--- src/rtl/sram_controller_pwr_fsm.sv ---
// ---------------------------------------------------------------------------
// sram_controller_pwr_fsm
//
// Power-mode sequencer for the SRAM controller, running in the controller
// clock domain. A save request drains outstanding traffic, then walks the
// SRAM through isolation, retention and periphery power-off. A restore
// request runs the reverse sequence. Completion and drain timeouts are
// reported back to the PMU handshake logic as one-cycle pulses.
//
// Optional build macro: SRAM_PWR_FSM_STATS_EN adds the ret_entry_cnt output,
// a saturating count of retention entries.
//
// Ports:
//   clk_ctrl              in   controller clock
//   reset                 in   asynchronous reset, active-high
//   pwr_save_req_sync     in   synchronized save request (level)
//   pwr_restore_req_sync  in   synchronized restore request (level)
//   ctrl_idle             in   controller has no outstanding transactions
//   req_block             out  stall new host requests
//   sram_iso_en           out  SRAM output isolation enable
//   sram_ret_en           out  SRAM array retention enable
//   sram_pwr_on           out  SRAM periphery power enable
//   pwr_save_ack          out  pulse: retention entered
//   pwr_restore_ack       out  pulse: back in ACTIVE after restore
//   pwr_save_abort        out  pulse: drain timed out
//   pwr_state             out  current state encoding
//   ret_entry_cnt[15:0]   out  retention entry count (SRAM_PWR_FSM_STATS_EN)
// ---------------------------------------------------------------------------
module sram_controller_pwr_fsm #(
    parameter int DRAIN_TIMEOUT    = 64,
    parameter int ISO_SETUP_CYCLES = 4,
    parameter int WAKE_CYCLES      = 16,
    parameter int CNT_W            = 8
) (
    input  logic        clk_ctrl,
    input  logic        reset,
    input  logic        pwr_save_req_sync,
    input  logic        pwr_restore_req_sync,
    input  logic        ctrl_idle,
    output logic        req_block,
    output logic        sram_iso_en,
    output logic        sram_ret_en,
    output logic        sram_pwr_on,
    output logic        pwr_save_ack,
    output logic        pwr_restore_ack,
    output logic        pwr_save_abort,
`ifdef SRAM_PWR_FSM_STATS_EN
    output logic [15:0] ret_entry_cnt,
`endif
    output logic [2:0]  pwr_state
);

    typedef enum logic [2:0] {
        ST_ACTIVE      = 3'd0,
        ST_DRAIN       = 3'd1,
        ST_ISO_SETUP   = 3'd2,
        ST_RETENTION   = 3'd3,
        ST_WAKE        = 3'd4,
        ST_ISO_RELEASE = 3'd5
    } pwr_state_t;

    // Terminal counter values: a phase of N cycles ends when the counter,
    // which starts at 0 on phase entry, reaches N-1.
    localparam logic [CNT_W-1:0] DRAIN_LAST = CNT_W'(DRAIN_TIMEOUT - 1);
    localparam logic [CNT_W-1:0] ISO_LAST   = CNT_W'(ISO_SETUP_CYCLES - 1);
    localparam logic [CNT_W-1:0] WAKE_LAST  = CNT_W'(WAKE_CYCLES - 1);

    pwr_state_t       state_q, state_d;
    logic [CNT_W-1:0] cnt_q, cnt_d;
    logic             save_armed_q, save_armed_d;
    logic             armed_clear;
    logic             req_block_d, iso_d, ret_d, pwr_on_d;
    logic             save_ack_d, restore_ack_d, abort_d;

    // State, counter and all outputs are registered; the combinational block
    // below precomputes their next values so outputs always match pwr_state.
    always_ff @(posedge clk_ctrl or posedge reset) begin
        if (reset) begin
            state_q         <= ST_ACTIVE;
            cnt_q           <= '0;
            save_armed_q    <= 1'b0;
            req_block       <= 1'b0;
            sram_iso_en     <= 1'b0;
            sram_ret_en     <= 1'b0;
            sram_pwr_on     <= 1'b1;
            pwr_save_ack    <= 1'b0;
            pwr_restore_ack <= 1'b0;
            pwr_save_abort  <= 1'b0;
        end else begin
            state_q         <= state_d;
            cnt_q           <= cnt_d;
            save_armed_q    <= save_armed_d;
            req_block       <= req_block_d;
            sram_iso_en     <= iso_d;
            sram_ret_en     <= ret_d;
            sram_pwr_on     <= pwr_on_d;
            pwr_save_ack    <= save_ack_d;
            pwr_restore_ack <= restore_ack_d;
            pwr_save_abort  <= abort_d;
        end
    end

    // Next-state logic. The counter is shared by every timed phase and is
    // cleared on each transition so the next phase starts counting from 0.
    always_comb begin
        state_d       = state_q;
        cnt_d         = cnt_q;
        armed_clear   = 1'b0;
        save_ack_d    = 1'b0;
        restore_ack_d = 1'b0;
        abort_d       = 1'b0;
        case (state_q)
            ST_ACTIVE: begin
                if (pwr_save_req_sync && !pwr_restore_req_sync && save_armed_q) begin
                    state_d = ST_DRAIN;
                    cnt_d   = '0;
                end
            end
            ST_DRAIN: begin
                if (!pwr_save_req_sync || pwr_restore_req_sync) begin
                    state_d = ST_ACTIVE;
                    cnt_d   = '0;
                end else if (ctrl_idle) begin
                    state_d = ST_ISO_SETUP;
                    cnt_d   = '0;
                end else if (cnt_q == DRAIN_LAST) begin
                    state_d     = ST_ACTIVE;
                    cnt_d       = '0;
                    abort_d     = 1'b1;
                    armed_clear = 1'b1;
                end else begin
                    cnt_d = cnt_q + 1'b1;
                end
            end
            ST_ISO_SETUP: begin
                if (cnt_q == ISO_LAST) begin
                    state_d     = ST_RETENTION;
                    cnt_d       = '0;
                    save_ack_d  = 1'b1;
                    armed_clear = 1'b1;
                end else begin
                    cnt_d = cnt_q + 1'b1;
                end
            end
            ST_RETENTION: begin
                if (pwr_restore_req_sync) begin
                    state_d = ST_WAKE;
                    cnt_d   = '0;
                end
            end
            ST_WAKE: begin
                if (cnt_q == WAKE_LAST) begin
                    state_d = ST_ISO_RELEASE;
                    cnt_d   = '0;
                end else begin
                    cnt_d = cnt_q + 1'b1;
                end
            end
            ST_ISO_RELEASE: begin
                if (cnt_q == ISO_LAST) begin
                    state_d       = ST_ACTIVE;
                    cnt_d         = '0;
                    restore_ack_d = 1'b1;
                end else begin
                    cnt_d = cnt_q + 1'b1;
                end
            end
            default: begin
                state_d = ST_ACTIVE;
                cnt_d   = '0;
            end
        endcase

        // A low request re-arms; that observation wins over a same-cycle
        // clear because the request really was released.
        if (!pwr_save_req_sync) begin
            save_armed_d = 1'b1;
        end else if (armed_clear) begin
            save_armed_d = 1'b0;
        end else begin
            save_armed_d = save_armed_q;
        end
    end

    // Output levels are a pure function of the next state, so they land in
    // their registers together with the state itself.
    always_comb begin
        req_block_d = 1'b0;
        iso_d       = 1'b0;
        ret_d       = 1'b0;
        pwr_on_d    = 1'b1;
        case (state_d)
            ST_DRAIN: begin
                req_block_d = 1'b1;
            end
            ST_ISO_SETUP, ST_ISO_RELEASE: begin
                req_block_d = 1'b1;
                iso_d       = 1'b1;
            end
            ST_RETENTION: begin
                req_block_d = 1'b1;
                iso_d       = 1'b1;
                ret_d       = 1'b1;
                pwr_on_d    = 1'b0;
            end
            ST_WAKE: begin
                req_block_d = 1'b1;
                iso_d       = 1'b1;
                ret_d       = 1'b1;
            end
            default: begin
                req_block_d = 1'b0;
            end
        endcase
    end

    assign pwr_state = state_q;

`ifdef SRAM_PWR_FSM_STATS_EN
    // Saturating retention-entry counter, stepping on the same edge that
    // raises pwr_save_ack.
    logic [15:0] ret_cnt_q;

    always_ff @(posedge clk_ctrl or posedge reset) begin
        if (reset) begin
            ret_cnt_q <= '0;
        end else if (save_ack_d && (ret_cnt_q != 16'hFFFF)) begin
            ret_cnt_q <= ret_cnt_q + 16'd1;
        end
    end

    assign ret_entry_cnt = ret_cnt_q;
`endif

endmodule
--- config.mk ---
export PLATFORM = asap7
export DESIGN_NAME = sram_controller_pwr_fsm
export DESIGN_NICKNAME = d
export VERILOG_FILES = /design/src/rtl/sram_controller_pwr_fsm.sv
export SDC_FILE = /design/constraint.sdc
export NUM_CORES = 1
export LEC_CHECK = 0
export BUFFER_PORTS_ARGS = -buffer_cell BUFx2_ASAP7_75t_R
export CORE_MARGIN = 3
export CORE_UTILIZATION = 55
export CORNER = TC
export DETAILED_ROUTE_END_ITERATION = 8
export HOLD_SLACK_MARGIN = 5.0
export PLACE_DENSITY = 0.83
export SLEW_MARGIN = 30
export SYNTH_ARGS = -nofsm -noshare
export SYNTH_HDL_FRONTEND = slang
export SYNTH_SLANG_ARGS = --single-unit
--- constraint.sdc ---
# times in ps, capacitances in fF
create_clock -name clk_ctrl -period 335 [get_ports clk_ctrl]
set_input_delay 67 -clock clk_ctrl [delete_from_list [all_inputs] [get_ports clk_ctrl]]
set_output_delay 67 -clock clk_ctrl [all_outputs]
set_load 1 [all_outputs]
--- asap7_excerpts/config.mk ---
# Excerpt of asap7/config.mk
# A value set with ?= is a default, which the design's own settings replace.
export DONT_USE_CELLS          = *x1p*_ASAP7* *xp*_ASAP7*
export DONT_USE_CELLS          += SDF* ICG*
export PLACE_DENSITY ?= 0.60
export MIN_ROUTING_LAYER       ?= M2
export MIN_CLK_ROUTING_LAYER   ?= M4
export MAX_ROUTING_LAYER       ?= M7
--- asap7_excerpts/tech.lef ---
# Excerpt of asap7/lef/asap7_tech_1x_201209.lef
LAYER M2
  TYPE ROUTING ;
  DIRECTION HORIZONTAL ;
  WIDTH 0.018 ;
  PITCH 0.045 0.036 ;
END M2
LAYER M3
  TYPE ROUTING ;
  DIRECTION VERTICAL ;
  PITCH 0.036 ;
  WIDTH 0.018 ;
END M3
LAYER M4
  TYPE ROUTING ;
  DIRECTION HORIZONTAL ;
  PITCH 0.048 ;
  WIDTH 0.024 ;
END M4
LAYER M5
  TYPE ROUTING ;
  DIRECTION VERTICAL ;
  PITCH 0.048 ;
  WIDTH 0.024 ;
END M5
LAYER M6
  TYPE ROUTING ;
  DIRECTION HORIZONTAL ;
  PITCH 0.064 ;
  WIDTH 0.032 ;
END M6
LAYER M7
  TYPE ROUTING ;
  DIRECTION VERTICAL ;
  PITCH 0.064 ;
  WIDTH 0.032 ;
  TYPE ROUTING ;
  DIRECTION VERTICAL ;
END M7
# Excerpt of asap7/lef/asap7sc7p5t_28_R_1x_220121a.lef
SITE asap7sc7p5t
  CLASS CORE ;
  SIZE 0.054 BY 0.270 ;
END asap7sc7p5t
--- asap7_excerpts/setRC.tcl ---
# Excerpt of asap7/setRC.tcl
# kohm/um and fF/um, for estimates until the routed wires are extracted.
set_layer_rc -layer M2 -resistance 4.62311E-02 -capacitance 1.84542E-01
set_layer_rc -layer M3 -resistance 3.63251E-02 -capacitance 1.53955E-01
set_layer_rc -layer M4 -resistance 2.03083E-02 -capacitance 1.89434E-01
set_layer_rc -layer M5 -resistance 1.93005E-02 -capacitance 1.71593E-01
set_layer_rc -layer M6 -resistance 1.18619E-02 -capacitance 1.76146E-01
set_layer_rc -layer M7 -resistance 1.25311E-02 -capacitance 1.47030E-01
set_wire_rc -signal -resistance 3.23151E-02 -capacitance 1.73323E-01
set_wire_rc -clock -resistance 5.13971E-02 -capacitance 1.44549E-01
--- asap7_excerpts/cells.lib ---
/* Excerpt of the cell library that the flow read, with its values unchanged. Cells: for some kinds
   of gate, the type with the most total area after synthesis of the first run. Some cells of the
   worst setup path after synthesis of the first run are included. Delay tables are given for some
   arcs of that path. Where several tables fit an arc's edges, the slowest sets its delay; tables
   that set no delay on this path are left out. The other tables are samples, cut to their first
   index points. Units and nominal conditions, the same in each file, are given once. Everything
   else is left out. */
/* asap7/lib/NLDM/asap7sc7p5t_INVBUF_RVT_TT_nldm_220122.lib.gz */
library (asap7sc7p5t_INVBUF_RVT_TT_nldm_211120) {
  delay_model : table_lookup;
  capacitive_load_unit (1,ff);
  leakage_power_unit : "1pW";
  time_unit : "1ps";
  voltage_unit : "1V";
  nom_temperature : 25;
  nom_voltage : 0.7;
  operating_conditions (PVT_0P7V_25C) {
    process : 1;
    temperature : 25;
    voltage : 0.7;
  }
  cell (INVx1_ASAP7_75t_R) {
    area : 0.04374;
    leakage_power () {
      value : 51.1588;
    }
    pin (Y) {
      direction : output;
      function : "!A";
      max_capacitance : 46.08;
    }
    pin (A) {
      direction : input;
      capacitance : 0.619928;
    }
  }
}
/* asap7/lib/NLDM/asap7sc7p5t_OA_RVT_TT_nldm_211120.lib.gz */
library (asap7sc7p5t_OA_RVT_TT_nldm_211120) {
  lu_table_template (delay_template_7x7_x1) {
    variable_1 : input_net_transition;
    variable_2 : total_output_net_capacitance;
  }
  cell (OA211x2_ASAP7_75t_R) {
    area : 0.11664;
    pin (Y) {
      direction : output;
      function : "(A1 * B * C) + (A2 * B * C)";
      max_capacitance : 92.16;
      timing () {
        related_pin : "B";
        timing_sense : positive_unate;
        timing_type : combinational;
        when : "(A1 * A2 * C)";
        cell_fall (delay_template_7x7_x1) {
          index_1 ("5, 10, 20, 40, 80, 160, 320");
          index_2 ("1.44, 2.88, 5.76, 11.52, 23.04, 46.08, 92.16");
          values ( \
            "35.09, 39.0991, 45.5272, 56.2338, 75.6081, 113.393, 188.486", \
            "36.8354, 40.8781, 47.2683, 57.9714, 77.4708, 115.231, 190.341", \
            "40.1358, 44.159, 50.5925, 61.3056, 80.8182, 118.601, 193.693", \
            "47.7278, 51.6978, 58.1822, 68.9126, 88.4301, 126.244, 201.343", \
            "61.6576, 65.7377, 72.195, 82.9658, 102.491, 140.269, 215.308", \
            "82.877, 87.5061, 94.5731, 105.796, 125.486, 163.275, 238.28", \
            "113.474, 118.779, 126.622, 138.773, 158.961, 196.839, 271.905" \
          );
        }
      }
    }
    pin (A1) {
      direction : input;
      capacitance : 0.488092;
    }
    pin (A2) {
      direction : input;
      capacitance : 0.516908;
    }
    pin (B) {
      direction : input;
      capacitance : 0.393812;
    }
    pin (C) {
      direction : input;
      capacitance : 0.404454;
    }
  }
  cell (OAI21x1_ASAP7_75t_R) {
    area : 0.11664;
    leakage_power () {
      value : 140.085;
    }
    pin (Y) {
      direction : output;
      function : "(!A1 * !A2) + (!B)";
      max_capacitance : 46.08;
    }
    pin (A1) {
      direction : input;
      capacitance : 1.1124;
    }
    pin (A2) {
      direction : input;
      capacitance : 0.952497;
    }
    pin (B) {
      direction : input;
      capacitance : 1.25069;
    }
  }
}
/* asap7/lib/NLDM/asap7sc7p5t_SEQ_RVT_TT_nldm_220123.lib */
library (asap7sc7p5t_SEQ_RVT_TT_nldm_220123) {
  power_lut_template (passive_power_template_7x1) {
    variable_1 : input_transition_time;
  }
  cell (DFFASRHQNx1_ASAP7_75t_R) {
    area : 0.37908;
    leakage_power () {
      value : 288.555;
    }
    pin (QN) {
      direction : output;
      function : "IQN";
      max_capacitance : 46.08;
    }
    pin (CLK) {
      direction : input;
      capacitance : 0.462899;
      internal_power () {
        when : "(!D * !RESETN * !SETN * !QN)";
        rise_power (passive_power_template_7x1) {
          index_1 ("5, 10");
          values ( \
            "0.267014, 0.264108" \
          );
        }
      }
    }
    pin (D) {
      direction : input;
      capacitance : 0.561679;
    }
    pin (RESETN) {
      direction : input;
      capacitance : 0.73979;
    }
    pin (SETN) {
      direction : input;
      capacitance : 1.07945;
    }
    ff (IQN,IQNN) {
      clear : "!SETN";
      clocked_on : "CLK";
      next_state : "!D";
      preset : "!RESETN";
    }
  }
}
/* asap7/lib/NLDM/asap7sc7p5t_SIMPLE_RVT_TT_nldm_211120.lib.gz */
library (asap7sc7p5t_SIMPLE_RVT_TT_nldm_211120) {
  lu_table_template (delay_template_7x7_x1) {
    variable_1 : input_net_transition;
    variable_2 : total_output_net_capacitance;
  }
  cell (AND3x1_ASAP7_75t_R) {
    area : 0.08748;
    leakage_power () {
      value : 100.76;
    }
    pin (Y) {
      direction : output;
      function : "(A * B * C)";
      max_capacitance : 46.08;
    }
    pin (A) {
      direction : input;
      capacitance : 0.589755;
    }
    pin (B) {
      direction : input;
      capacitance : 0.553015;
    }
    pin (C) {
      direction : input;
      capacitance : 0.55229;
    }
  }
  cell (AND5x1_ASAP7_75t_R) {
    area : 0.11664;
    pin (Y) {
      direction : output;
      function : "(A * B * C * D * E)";
      max_capacitance : 368.64;
      timing () {
        related_pin : "E";
        timing_sense : positive_unate;
        timing_type : combinational;
        cell_fall (delay_template_7x7_x1) {
          index_1 ("5, 10, 20, 40, 80, 160, 320");
          index_2 ("5.76, 11.52, 23.04, 46.08, 92.16, 184.32, 368.64");
          values ( \
            "39.6368, 58.5411, 96.0378, 170.785, 320.1, 618.52, 1215.3", \
            "41.3717, 60.2932, 97.7713, 172.522, 321.797, 620.262, 1217.04", \
            "45.1237, 64.0465, 101.53, 176.279, 325.598, 624.021, 1220.8", \
            "52.0948, 71.025, 108.492, 183.223, 332.564, 630.988, 1227.75", \
            "63.3427, 82.2868, 119.781, 194.52, 343.865, 642.258, 1239.06", \
            "79.0176, 98.0081, 135.613, 210.321, 359.614, 658.077, 1254.83", \
            "100.798, 119.846, 157.386, 232.181, 381.497, 679.969, 1276.72" \
          );
        }
      }
    }
    pin (A) {
      direction : input;
      capacitance : 0.515454;
    }
    pin (B) {
      direction : input;
      capacitance : 0.467662;
    }
    pin (C) {
      direction : input;
      capacitance : 0.466734;
    }
    pin (D) {
      direction : input;
      capacitance : 0.468173;
    }
    pin (E) {
      direction : input;
      capacitance : 0.505024;
    }
  }
  cell (OR4x1_ASAP7_75t_R) {
    area : 0.10206;
    leakage_power () {
      value : 88.8269;
    }
    pin (Y) {
      direction : output;
      function : "(A) + (B) + (C) + (D)";
      max_capacitance : 46.08;
    }
    pin (A) {
      direction : input;
      capacitance : 0.596175;
    }
    pin (B) {
      direction : input;
      capacitance : 0.551855;
    }
    pin (C) {
      direction : input;
      capacitance : 0.547777;
    }
    pin (D) {
      direction : input;
      capacitance : 0.567232;
    }
  }
}
* Word level (Yosys, flattened, before mapping)
Cells that the tools add are included.
** Word-level totals
- Output and inout bits :: 10
- Logic and storage cells :: 69
- Input bits :: 5
- Register bits :: 19
** Operators by class
- Mux-type cells :: 31
- Equal/unequal tests :: 16
- Add/subtract/negate cells :: 1
- Reduce and logical (&&, ||, !) cells :: 11
** Operators with widths (number)
- 8-bit 2-to-1 mux :: 7
- 8-bit case mux with 5 select lines :: 1
- 3-bit 2-to-1 mux :: 8
- 3-bit case mux with 6 select lines :: 1
- 1-bit 2-to-1 mux :: 13
- 3-bit by 2-bit equality test with 1-bit output (second input constant) :: 4
- 3-bit equality test (second input constant) :: 4
- 8-bit by 1-bit adder with 8-bit output (second input constant) :: 1
- 8-bit by 2-bit equality test with 1-bit output (second input constant) :: 1
- 8-bit by 4-bit equality test with 1-bit output (second input constant) :: 1
- 8-bit by 6-bit equality test with 1-bit output (second input constant) :: 1
- 3-bit by 1-bit equality test with 1-bit output (second input constant) :: 2
- 5-bit OR reduction :: 1
- 2-bit inequality test (second input constant) :: 2
- 2-bit OR reduction :: 2
- 4-bit OR reduction :: 1
- 3-bit logical NOT :: 1
- 1-bit logical AND :: 2
- 1-bit logical NOT :: 2
- 2-bit by 1-bit inequality test with 1-bit output (second input constant) :: 1
- 1-bit case mux with 2 select lines :: 1
- 2-bit AND reduction :: 1
- 1-bit logical OR :: 1

* Longest topological paths before layout
Gate-level depths: netlist of the first run.
- Depth in word-level cells :: 8
- Mapped depth :: 7
- Gate-level depth less buffers :: 6

* Worst setup path after synthesis of the first run
Ideal clock, no wire load.
- Kind :: flip-flop to flip-flop
- Start point :: reg cnt_q[0]
- End point :: reg cnt_q[5]
- Path slack :: 54.2 ps
- Setup time :: 8.5 ps
- Cell stages (with the launch flop) :: 6
- Data required time :: 326.5 ps
- Path buffers :: 0
- Arrival time :: 272.3 ps
- Cells stage by stage :: DFFASRHQNx1 -> OR4x1 -> OR4x1 -> AND5x1 -> OR4x1 -> OA211x2
** On the way
- Word-level cells in the longest chain between the ends :: 5
- Elaborated cells on any way between the ends :: 10
- Classes of those cells :: add/sub (1); eq/ne (3); mux (6)
** Ends and longest elaborated chain
- from (decl) :: RTL line 69 : logic [CNT_W-1:0] cnt_q, cnt_d;
- from (signal assigned) :: RTL line 91 : cnt_q <= cnt_d;
- 8-bit by 1-bit adder with 8-bit output or 8-bit by 6-bit equality test with 1-bit output (tied branches)
- 8-bit 2-to-1 mux :: RTL line 126 : end else if (cnt_q == DRAIN_LAST) begin
- 8-bit 2-to-1 mux :: RTL line 123 : end else if (ctrl_idle) begin
- 8-bit 2-to-1 mux :: RTL line 120 : if (!pwr_save_req_sync || pwr_restore_req_sync) begin
- 8-bit case mux with 5 select lines (*) :: RTL line 112 : case (state_q)
Every way passes the cells marked *; elsewhere a longest branch is shown, timed or not.
A chain may end at the register's enable or synchronous reset.

* Worst setup path in the final report of the first run
- Start point :: reg cnt_q[2]
- End point :: reg cnt_q[5]
The elaborated chain is that of the path after synthesis.

* Use of the excerpt's cells after synthesis of the first run
** Cells by type
- DFFASRHQNx1 :: number 19, area of all instances 7.203 um2
- OAI21x1 :: number 7, area of all instances 0.816 um2
- AND3x1 :: number 9, area of all instances 0.787 um2
- INVx1 :: number 18, area of all instances 0.787 um2
- OR4x1 :: number 7, area of all instances 0.714 um2
- AND5x1 :: number 2, area of all instances 0.233 um2
- OA211x2 :: number 1, area of all instances 0.117 um2
- other types (17) :: number 47, area of all instances 4.724 um2
- total :: number 110, area of all instances 15.382 um2

* Worst setup path after synthesis of the first run, arc by arc
Ideal clock, no wire load.
** Launch
- Kind :: flip-flop to flip-flop
- Launch clock arrival :: 0.0 ps
** Arc by arc
- DFFASRHQNx1 :: pins CLK -> QN, edges rise -> fall, input transition 0.0 ps, load capacitance 4.20 fF, cell delay 71.7 ps
- OR4x1 :: pins A -> Y, edges fall -> fall, input transition 46.6 ps, load capacitance 2.88 fF, cell delay 52.7 ps
- OR4x1 :: pins D -> Y, edges fall -> fall, input transition 29.1 ps, load capacitance 0.49 fF, cell delay 39.8 ps
- AND5x1 :: pins E -> Y, edges fall -> fall, input transition 13.0 ps, load capacitance 2.22 fF, cell delay 30.9 ps
- OR4x1 :: pins D -> Y, edges fall -> fall, input transition 19.2 ps, load capacitance 0.98 fF, cell delay 40.8 ps
- OA211x2 :: pins B -> Y, edges fall -> fall, input transition 16.0 ps, load capacitance 0.56 fF, cell delay 36.3 ps
** At the end point
- Arrival time :: 272.3 ps
- Data required time :: 326.5 ps
- Path slack :: 54.2 ps

==> parameters.txt, run 1 <==
Parameter                              Value

Synthesis
  Yosys reg bits ... 19
  Mean cell area of the mapped netlist ... 0.140 µm²
  Biggest area consumer among synthesized cells ... DFFASRHQNx1
  Share of synthesized flip-flops with an asynchronous set or reset ... 100%
  Fraction of synthesized cell area taken by the top area cell type ... 46.8%
  Synthesized netlist cell count ... 110
  Main flop type after synthesis ... DFFASRHQNx1
  Post-synth cell types ... 24
  Share of synthesized area occupied by flip-flops and latches ... 46.8%
  Cell with the most instances after synthesis ... DFFASRHQNx1
  Yosys warning total ... 1
  Synth top area cells ... DFFASRHQNx1 (47%), OAI21x1 (5.3%), AND3x1 (5.1%)
  Post-synthesis instance area ... 15.4 µm²
  Commonest cells in the netlist ... DFFASRHQNx1 (19), INVx1 (18), AND3x1 (9)

Timing
  Tightest hold margin ... 27.4 ps
  Final critical-path setup slack ... 40.0 ps
  Sum Neg Setup Slack ... 0 ps
  Pins over their slew limit ... 0
  Crit share post-route ... 88.1%
  Minimum clock period ... 295 ps
  Achievable clock frequency ... 3.39 GHz
  Unrepaired setup endpoints after global routing ... no
  Layout Skew ... 3.75 ps
  Final number of setup-violating endpoints ... 0
  Final-report hold violation count ... 0
  Transition time of the tightest slew-check pin ... 159 ps
  Slew HR ... 50.3%

Placed design
  Gp weighted congestion ... 0.486
  Placement Setup Slack ... 48.3 ps
  HPWL Detailed ... 236 µm
  Number of buffers inserted by port buffering ... 14

Die
  Starting density of the core ... 60.4%
  Placeable core region ... 25.5 µm²
  Total die area ... 127 µm²
  Chip width ... 11.3 µm
  Height of the die ... 11.3 µm
  Cell row count ... 18
  Number of I/O pins ... 15

Routing
  Routed length per instance ... 1.58 µm
  Number of nets with antenna violations after routing ... 0
  Via density per instance ... 5.92
  Remaining design rule violation count ... 0
  Initial DRT Pass Iterations ... 2
  Amount of wire on M4 after detailed routing ... 36 µm
  M2 Routed Length ... 104 µm
  Iteration-0 DRC Markers ... 26
  M3 wire len ... 137 µm
  Vias ... 1071
  Post-detailed-routing wire length ... 286 µm

Global routing
  Largest net degree at the start of global routing ... 20
  Total congestion overflow after global routing ... 0
  Wire length of the first global-routing pass ... 467 µm
  Total global routing track utilization ... 2.86%
  Vias in the first global route ... 974

Min path
  Class of the worst hold path ... in2reg
  Hold EP ... save_armed_q$_DFFE_PP0P_
  Start point of the worst min-delay path ... pwr_save_req_sync
  Hold-critical path depth ... 2

Clock network
  Clock latency reported for the late side of the worst-skew pair ... 46 ps
  Setup fix buffers added after clock tree synthesis ... 0
  Deepest clock path buffer count ... 2
  Clock transition at the register clock pins on the worst setup and hold paths after CTS ... 33 ps
  Master cell of the clock root buffer ... BUFx2
  Number of gates resized after cts ... 0
  TritonCTS clock tree ... built
  Number of levels the H-tree was split into ... 1
  CTS Hold Buffers Added ... 0
  Total CTS buffers ... 3
  TritonCTS sink count ... 19

Worst setup path
  Register-to-Register Path Depth ... 5
  Flop2flop setup slack ... 40 ps
  CP Max Fanout ... 5
  Worst reg2reg endpoint ... cnt_q[5]$_DFFE_PP0P_
  CP Capture Type ... register
  Worst EP required ... 380 ps
  Category of the worst setup path launch point ... register
  Arrival time of the worst setup path ... 340 ps
  Critical path class ... reg2reg
  Worst reg2reg path startpoint ... cnt_q[2]$_DFFE_PP0P_

Cells and area
  Layout Area Growth over Synthesis ... 21.0%
  Antenna cell count ... 0
  Total Nets Final ... 151
  Layout cell share with drive strength beyond 1 ... 29.7%
  Filler cell count ... 134

Power
  Total power ... 198 µW
  Leak pwr ... 0.0134 µW
  Pwr Density ... 10600 nW/µm²
  Max rail drop VDD ... 5.88 mV

Run
  Max Cap Violations ... 0

Run status
  Status ... completed
metrics by stage:
stage,instance area [µm²],instances,util (%)
after global placement,18.2,177,71.5
after floorplan,16.2,128,-
after detailed placement,18.2,177,71.5
after CTS,18.6,181,73.1
after global routing,18.6,181,73.1
final,18.6,181,73.1
per-layer routing:
metal | vias to the layer above | global-route usage, % | part of all wire [%]
M7 | - | 0 | 0
M3 | 63 | 5.32 | 48
M5 | 0 | 0.741 | 2.4
M1 | 423 | - | -
M2 | 575 | 6.24 | 36
M6 | 0 | 0 | 0
M4 | 10 | 1.63 | 13
registers in the layout, indices dropped and copies added, names as in the netlist:
signal and flops:
cnt_q 8, pwr_state 3, pwr_restore_ack 1, pwr_save_abort 1, pwr_save_ack 1, req_block 1
save_armed_q 1, sram_iso_en 1, sram_pwr_on 1, sram_ret_en 1
worst max-delay path, stage by stage (launching register included):
cell         delay, ps
DFFASRHQNx1         80
OR4x1               57
OR4x1               43
AND5x1              33
OR4x1               44
OA211x2             38
final cells by class:
type | count | area (µm²) | area share, %
sequential | 19 | 7.20 | 38.7
inverter | 20 | 0.904 | 4.86
tap | 36 | 1.05 | 5.64
tie | 19 | 0.831 | 4.46
clock buffer | 4 | 0.423 | 2.27
timing repair buffer | 16 | 1.20 | 6.42
multi-input combinational | 67 | 7.01 | 37.7
power breakdown:
| group | switching [µW] | leakage, µW | internal (µW) | total (µW) |
|---|---|---|---|---|
| clock | 20.5 | 0.000512 | 21.7 | 42.2 |
| combinational | 42.2 | 0.00993 | 42.5 | 84.7 |
| sequential | 10.6 | 0.00292 | 60.7 | 71.3 |
cells by family after synthesis:
logic type,count (synthesis),synth area share (%)
compound gates,17,14.0
other cells,1,0.284
buf+inv,23,7.30
xor+xnor,3,3.13
flops,19,46.8
simple gates,47,28.4
worst max-delay path by stage:
| stage | endpoint | from | slack [ps] |
|---|---|---|---|
| after CTS | req_block$_DFF_PP0_ | cnt_q[2]$_DFFE_PP0P_ | 43 |
| after floorplan | cnt_q[5]$_DFFE_PP0P_ | cnt_q[0]$_DFFE_PP0P_ | 54 |
| final | cnt_q[5]$_DFFE_PP0P_ | cnt_q[2]$_DFFE_PP0P_ | 40 |
| after global routing | cnt_q[5]$_DFFE_PP0P_ | cnt_q[1]$_DFFE_PP0P_ | 34 |
| after global placement | cnt_q[5]$_DFFE_PP0P_ | cnt_q[1]$_DFFE_PP0P_ | 52 |
| after detailed placement | cnt_q[5]$_DFFE_PP0P_ | cnt_q[2]$_DFFE_PP0P_ | 48 |
cells in the final DEF, fill, tap and decap left out:
cell         synthesis  final
OAI21x1              7      7
AOI211x1             1      1
NOR2x1               4      4
INVx1               18     18
BUFx2                3     17
AOI21x1              2      2
AND5x1               2      2
DFFASRHQNx1         19     19
AND2x2               7      7
AO21x1               2      2
OR2x2                4      4
OR3x1                6      6
INVx2                2      2
OR3x2                1      1
TIEHIx1              1     19
NAND2x1              2      2
AND4x2               1      1
BUFx3                0      2
OA31x2               2      2
AND3x1               9      9
XOR2x2               3      3
AND4x1               4      4
OR4x1                7      7
OA21x2               2      2
BUFx10               0      1
OA211x2              1      1
No activity file was read; power rests on OpenSTA's default activity.
==> inputs of run 2 (changes only) <==
--- a/config.mk
+++ b/config.mk
@@ -7,12 +7,12 @@
 export LEC_CHECK = 0
 export BUFFER_PORTS_ARGS = -buffer_cell BUFx2_ASAP7_75t_R
 export CORE_MARGIN = 3
-export CORE_UTILIZATION = 55
+export CORE_UTILIZATION = 51
 export CORNER = TC
 export DETAILED_ROUTE_END_ITERATION = 8
 export HOLD_SLACK_MARGIN = 5.0
-export PLACE_DENSITY = 0.83
-export SLEW_MARGIN = 30
+export PLACE_DENSITY = 0.81
+export SKIP_CTS_REPAIR_TIMING = 1
 export SYNTH_ARGS = -nofsm -noshare
 export SYNTH_HDL_FRONTEND = slang
 export SYNTH_SLANG_ARGS = --single-unit
==> constraint.sdc (replaced) <==
# times in ps, capacitances in fF
create_clock -name clk_ctrl -period 260 [get_ports clk_ctrl]
set_input_delay 52 -clock clk_ctrl [delete_from_list [all_inputs] [get_ports clk_ctrl]]
set_output_delay 52 -clock clk_ctrl [all_outputs]
set_load 1 [all_outputs]
==> run 2 against run 1 <==
The run now ends with setup timing unresolved; sequential share of layout area decreased by 4.5 points; worst setup slack got worse by 50 ps; non-clock buffer count increased by 22; largest power group unchanged; largest cell class is now multi-input combinational cells.
==> parameters.txt, run 2 (synthesized netlist as in run 1, its figures left out) <==
Parameter                              Value

Placed design
  Gp weighted congestion ... 0.497 (+2.3%)
  Instance area at placement ... 19.7 µm² (+8.0%)
  Number of buffers inserted by port buffering ... 14 (unchanged)
  HPWL Detailed ... 260 µm (+10%)

Global routing
  Wire length of the first global-routing pass ... 518 µm (+11%)
  Largest net degree at the start of global routing ... 20 (unchanged)
  Total congestion overflow after global routing ... 0 (unchanged)
  Vias in the first global route ... 1114 (+14%)
  Total global routing track utilization ... 2.92% (+0.063 points)

Timing
  Minimum clock period ... 270 ps (-24.9 ps)
  Final critical-path setup slack ... -10.1 ps (-50.1 ps)
  Unrepaired setup endpoints after global routing ... yes
  Tightest hold margin ... 9.84 ps (-17.6 ps)
  Sum Neg Setup Slack ... -37.3 ps (-37.3 ps)
  Layout Skew ... 4.18 ps (+0.436 ps)
  Slew HR ... 48.9% (-1.4 points)
  Achievable clock frequency ... 3.70 GHz (+9.2%)
  Transition time of the tightest slew-check pin ... 163 ps (+4.36 ps)
  Final number of setup-violating endpoints ... 5 (+5)
  Final-report hold violation count ... 0 (unchanged)
  Pins over their slew limit ... 0 (unchanged)
  Crit share post-route ... 104% (+16 points)

Routing
  M3 wire len ... 174 µm (+27%)
  Amount of wire on M4 after detailed routing ... 43 µm (+19%)
  Post-detailed-routing wire length ... 343 µm (+20%)
  Iteration-0 DRC Markers ... 19 (-27%)
  Number of nets with antenna violations after routing ... 0 (unchanged)
  Via density per instance ... 6.03 (+1.9%)
  Routed length per instance ... 1.67 µm (+5.9%)
  M2 Routed Length ... 120 µm (+15%)
  Vias ... 1236 (+15%)
  Initial DRT Pass Iterations ... 2 (unchanged)
  Remaining design rule violation count ... 0 (unchanged)

Clock network
  Deepest clock path buffer count ... 2 (unchanged)
  Clock transition at the register clock pins on the worst setup and hold paths after CTS ... 36 ps (+3 ps)
  Master cell of the clock root buffer ... BUFx2
  Number of levels the H-tree was split into ... 1 (unchanged)
  Clock latency reported for the late side of the worst-skew pair ... 47 ps (+2 ps)
  Total CTS buffers ... 3 (unchanged)
  TritonCTS sink count ... 19 (unchanged)
  TritonCTS clock tree ... built

Die
  Starting density of the core ... 55.0% (-5.4 points)
  Cell row count ... 19 (+1)
  Height of the die ... 11.5 µm (+1.8%)
  Placeable core region ... 28.0 µm² (+9.9%)
  Chip width ... 11.5 µm (+1.8%)
  Total die area ... 132 µm² (+3.6%)
  Number of I/O pins ... 15 (unchanged)

Min path
  Hold EP ... save_armed_q$_DFFE_PP0P_
  Class of the worst hold path ... in2reg
  Hold-critical path depth ... 2 (unchanged)
  Start point of the worst min-delay path ... pwr_save_req_sync

Worst setup path
  Flop2flop setup slack ... -10 ps (-50 ps)
  Register-to-Register Path Depth ... 5 (unchanged)
  Worst EP required ... 305 ps (-76 ps)
  Critical path class ... reg2reg
  Category of the worst setup path launch point ... register
  CP Capture Type ... register
  Worst reg2reg endpoint ... req_block$_DFF_PP0_
  CP Max Fanout ... 5 (unchanged)
  Worst reg2reg path startpoint ... cnt_q[2]$_DFFE_PP0P_
  Arrival time of the worst setup path ... 315 ps (-25 ps)

Cells and area
  Post-route standard cell area excluding fillers ... 21.0 µm² (+13%)
  Layout Area Growth over Synthesis ... 36.8%
  Total Nets Final ... 173 (+15%)
  Layout cell share with drive strength beyond 1 ... 40.1% (+10 points)
  Flip-flop count of the largest register, all copies and words added ... 8 (unchanged)
  Most frequent standard cell in the layout excluding fill and tap cells ... BUFx3
  Most frequent cells in the layout ... BUFx3 (21), DFFASRHQNx1 (19), TIEHIx1 (19), INVx1 (18), BUFx2 (16)
  Register ranked first by flip-flop count ... cnt_q
  Antenna cell count ... 0 (unchanged)

Power
  Leak pwr ... 0.0177 µW (+33%)
  Max rail drop VDD ... 7.94 mV (+35%)
  Pwr Density ... 13800 nW/µm² (+29%)

Run status
  Status ... finished with violations
  Violated checks ... setup timing

Run
  Max Cap Violations ... 0 (unchanged)
[run 2: cell types whose count changed in the layout (fill, tap and decap cells not counted), sizes merged]
cell / delta
INV: +1
BUF: +21
[run 2: through the flow]
step | cells | setup slack (ps) | power [µW] | util (%)
2_1_floorplan | 128 | -18.5 | 186 | -
4_1_cts | 197 | -14.8 | 261 | 71.3
6_report | 205 | -10.1 | 289 | 75.2
3_3_place_gp | 193 | -4.92 | 218 | 70.2
3_5_place_dp | 193 | -9.34 | 219 | 70.2
5_1_grt | 205 | -20.2 | 299 | 75.2
[run 2: metal layers]
metal | GRT usage [%] | part of all wire (%)
M3 | 6.05 | 51
M2 | 6.38 | 35
M6 | 0 | 0
M4 | 1.01 | 13
M5 | 0.630 | 1.5
M7 | 0 | 0
[run 2: layout make-up]
class                           instances  area, µm²
Multi-Input combinational cell         67       7.29
Sequential cell                        19       7.20
Fill cell                             131       6.94
Timing Repair Buffer                   38       3.37
Tap cell                               38       1.11
Inverter                               20      0.933
Tie cell                               19      0.831
Clock buffer                            3      0.219
Clock inverter                          1     0.0875
[run 2: worst max path at each step]
stage	depth (start not counted)	start	end	slack, ps
final	5	cnt_q[2]$_DFFE_PP0P_	req_block$_DFF_PP0_	-10
after global routing	5	cnt_q[1]$_DFFE_PP0P_	cnt_q[5]$_DFFE_PP0P_	-20
after CTS	5	cnt_q[1]$_DFFE_PP0P_	cnt_q[5]$_DFFE_PP0P_	-15
after detailed placement	5	cnt_q[2]$_DFFE_PP0P_	cnt_q[5]$_DFFE_PP0P_	-9
after global placement	5	cnt_q[0]$_DFFE_PP0P_	cnt_q[5]$_DFFE_PP0P_	-5
after floorplan	5	cnt_q[0]$_DFFE_PP0P_	cnt_q[5]$_DFFE_PP0P_	-18
[run 2: worst max-delay path, stage by stage, from the launching register on]
cell,delay [ps]
DFFASRHQNx1,67
OR4x1,54
OR4x1,43
AND5x2,26
OR4x1,45
OR3x1,31
[run 2: power by group]
part,switching (µW),internal [µW]
clock,29.2,13.9
combinational,69.7,89.2
sequential,9.39,78.1
total,108,181
==> inputs of run 3 (changes only) <==
--- a/config.mk
+++ b/config.mk
@@ -7,11 +7,12 @@
 export LEC_CHECK = 0
 export BUFFER_PORTS_ARGS = -buffer_cell BUFx2_ASAP7_75t_R
 export CORE_MARGIN = 3
-export CORE_UTILIZATION = 51
+export CORE_UTILIZATION = 53
 export CORNER = TC
+export CTS_BUF_LIST = BUFx4_ASAP7_75t_R BUFx8_ASAP7_75t_R
 export DETAILED_ROUTE_END_ITERATION = 8
 export HOLD_SLACK_MARGIN = 5.0
-export PLACE_DENSITY = 0.81
+export PLACE_DENSITY = 0.83
 export SKIP_CTS_REPAIR_TIMING = 1
 export SYNTH_ARGS = -nofsm -noshare
 export SYNTH_HDL_FRONTEND = slang
==> run 3 against run 2 <==
The run still ends with setup timing unresolved; via count shrank 5.1%; core utilization grew 0.30 points; maximum frequency up 1.5%; global-route usage is 0.14 points higher; final cell count decreased by 0.98%; non-clock buffer count fell by 2; sequential cell count unchanged; critical endpoint is now cnt_q[2]$_DFFE_PP0P_.
==> parameters.txt, run 3 (synthesized netlist as in run 1, its figures left out) <==
Parameter                              Value

Worst setup path
  Category of the worst setup path launch point ... register
  CP Max Fanout ... 7 (+2)
  Buffers and inverters on the worst path ... 0 (unchanged)
  Critical path class ... reg2reg
  Cell family contributing the most delay on the critical path ... simple AND/OR/NAND/NOR gates
  Critical path cell sequence ... AND3x1 -> OA31x2 -> OR4x1 -> XOR2x2 -> AND2x2
  Slowest stage delay, CP ... 85 ps (+18 ps)
  Worst EP required ... 298 ps (-6 ps)
  Library cell contributing the largest single delay on the critical path ... DFFASRHQNx1
  Arrival time of the worst setup path ... 304 ps (-10 ps)
  CP Capture Type ... register

Placed design
  Placed Cells incl. Taps ... 192 (-0.52%)
  Placement Setup Slack ... 0.290 ps (+9.63 ps)
  Gp weighted congestion ... 0.492 (-1.0%)
  HPWL Detailed ... 263 µm (+1.4%)
  Number of buffers inserted by port buffering ... 14 (unchanged)

Timing
  Transition time of the tightest slew-check pin ... 63.3 ps (-100 ps)
  Final critical-path setup slack ... -6.04 ps (+4.06 ps)
  Slew HR ... 80.2% (+31 points)
  Final number of setup-violating endpoints ... 2 (-3)
  Minimum clock period ... 266 ps (-4.06 ps)
  Layout Skew ... 2.44 ps (-1.74 ps)
  Tightest hold margin ... 7.07 ps (-2.77 ps)
  Unrepaired setup endpoints after global routing ... yes
  Pins over their slew limit ... 0 (unchanged)
  Crit share post-route ... 102% (-1.6 points)
  Achievable clock frequency ... 3.76 GHz (+1.5%)
  Final-report hold violation count ... 0 (unchanged)

Global routing
  Vias in the first global route ... 1096 (-1.6%)
  Largest net degree at the start of global routing ... 14 (-30%)
  Wire length of the first global-routing pass ... 509 µm (-1.7%)
  Total global routing track utilization ... 3.06% (+0.14 points)
  Total congestion overflow after global routing ... 0 (unchanged)

Power
  Leak pwr ... 0.0171 µW (-3.7%)
  Total power ... 282 µW (-2.5%)
  Max rail drop VDD ... 8.04 mV (+1.2%)
  Pwr Density ... 13600 nW/µm² (-0.90%)

Run status
  Violated checks ... setup timing
  Status ... finished with violations

Routing
  Remaining design rule violation count ... 0 (unchanged)
  Iteration-0 DRC Markers ... 24 (+5)
  Initial DRT Pass Iterations ... 4 (+2)
  Vias ... 1173 (-5.1%)
  Via density per instance ... 5.78 (-4.2%)
  Routed length per instance ... 1.62 µm (-3.4%)
  Number of nets with antenna violations after routing ... 0 (unchanged)
  Post-detailed-routing wire length ... 328 µm (-4.4%)

Die
  Chip width ... 11.4 µm (-0.91%)
  Height of the die ... 11.4 µm (-0.91%)
  Number of I/O pins ... 15 (unchanged)
  Cell row count ... 19 (unchanged)
  Starting density of the core ... 56.1% (+1.1 points)
  Total die area ... 130 µm² (-1.8%)
  Placeable core region ... 27.4 µm² (-2.0%)

Cells and area
  Most frequent cells in the layout ... BUFx3 (21), DFFASRHQNx1 (19), TIEHIx1 (19), INVx1 (17), BUFx2 (14)
  Layout cell share with drive strength beyond 1 ... 39.4% (-0.73 points)
  Layout Area Growth over Synthesis ... 34.6%
  Antenna cell count ... 0 (unchanged)
  Register ranked first by flip-flop count ... cnt_q
  Number of standard cells in the layout, taps in and fillers out ... 203 (-0.98%)
  Total Nets Final ... 171 (-1.2%)
  Most frequent standard cell in the layout excluding fill and tap cells ... BUFx3
  Flip-flop count of the largest register, all copies and words added ... 8 (unchanged)

Clock network
  Total CTS buffers ... 3 (unchanged)
  TritonCTS clock tree ... built
  Master cell of the clock root buffer ... BUFx4
  TritonCTS sink count ... 19 (unchanged)
  Number of levels the H-tree was split into ... 1 (unchanged)
  Deepest clock path buffer count ... 2 (unchanged)
  Clock latency reported for the late side of the worst-skew pair ... 52 ps (+4 ps)
  Clock transition at the register clock pins on the worst setup and hold paths after CTS ... 22 ps (-14 ps)

Run
  Max Cap Violations ... 0 (unchanged)

Min path
  Class of the worst hold path ... in2async
==> run 3: cell count changes in the layout (fill, tap and decap cells not counted) <==
| cell | change |
|---|---|
| INVx1 | -1 |
| BUFx2 | -2 |
| BUFx4f | +1 |
| BUFx4 | +3 |
| AND3x1 | +1 |
| INVx2 | +2 |
| BUFx6f | -4 |
| INVx4 | -1 |
| AND3x2 | -1 |
==> run 3: per-layer routing <==
| layer | up-vias | track usage, % | wire length, µm |
|---|---|---|---|
| M7 | - | 0 | 0 |
| M6 | 0 | 0 | 0 |
| M5 | 0 | 0.860 | 7 |
| M4 | 12 | 1.48 | 36 |
| M3 | 76 | 6.23 | 165 |
| M2 | 622 | 6.27 | 118 |
| M1 | 463 | - | - |
==> run 3: power by group <==
part           internal [µW]  leakage [µW]  switching, µW
logic                   77.2        0.0137           64.8
clock network           22.8      0.000460           28.3
registers               78.4       0.00292           10.8
total                    178        0.0171            104
==> run 3: area by class of cell <==
cell class / count / area [µm²]
multi-input cells: 67 / 7.28
fillers: 124 / 6.72
tie cells: 19 / 0.831
clock inverters: 1 / 0.0875
well taps: 38 / 1.11
clock buffers: 3 / 0.306
repair buffers: 36 / 2.97
flip-flops and latches: 19 / 7.20
inverters: 20 / 0.919
==> run 3: stage by stage <==
stage	TNS, ps	instance area, µm²	utilization [%]
global route	-24.3	20.7	75.5
floorplan	-62.1	16.4	-
global placement	0	19.6	71.3
CTS	-8.07	20.0	72.8
detailed placement	0	19.6	71.3
finish	-7.95	20.7	75.5
==> run 3: final timing paths <==
kind,startpoint,cells after the start,to,slack (ps)
worst max register to register,pwr_state[0]$_DFF_PP0_,5,cnt_q[2]$_DFFE_PP0P_,-6
worst min-delay path,reset,2,sram_ret_en$_DFF_PP0_,7
min in group clk_ctrl,pwr_save_req_sync,2,save_armed_q$_DFFE_PP0P_,8
worst min register to register,save_armed_q$_DFFE_PP0P_,2,save_armed_q$_DFFE_PP0P_,82
max in group asynchronous,reset,3,cnt_q[7]$_DFFE_PP0P_,189
worst max-delay path,pwr_state[0]$_DFF_PP0_,5,cnt_q[2]$_DFFE_PP0P_,-6
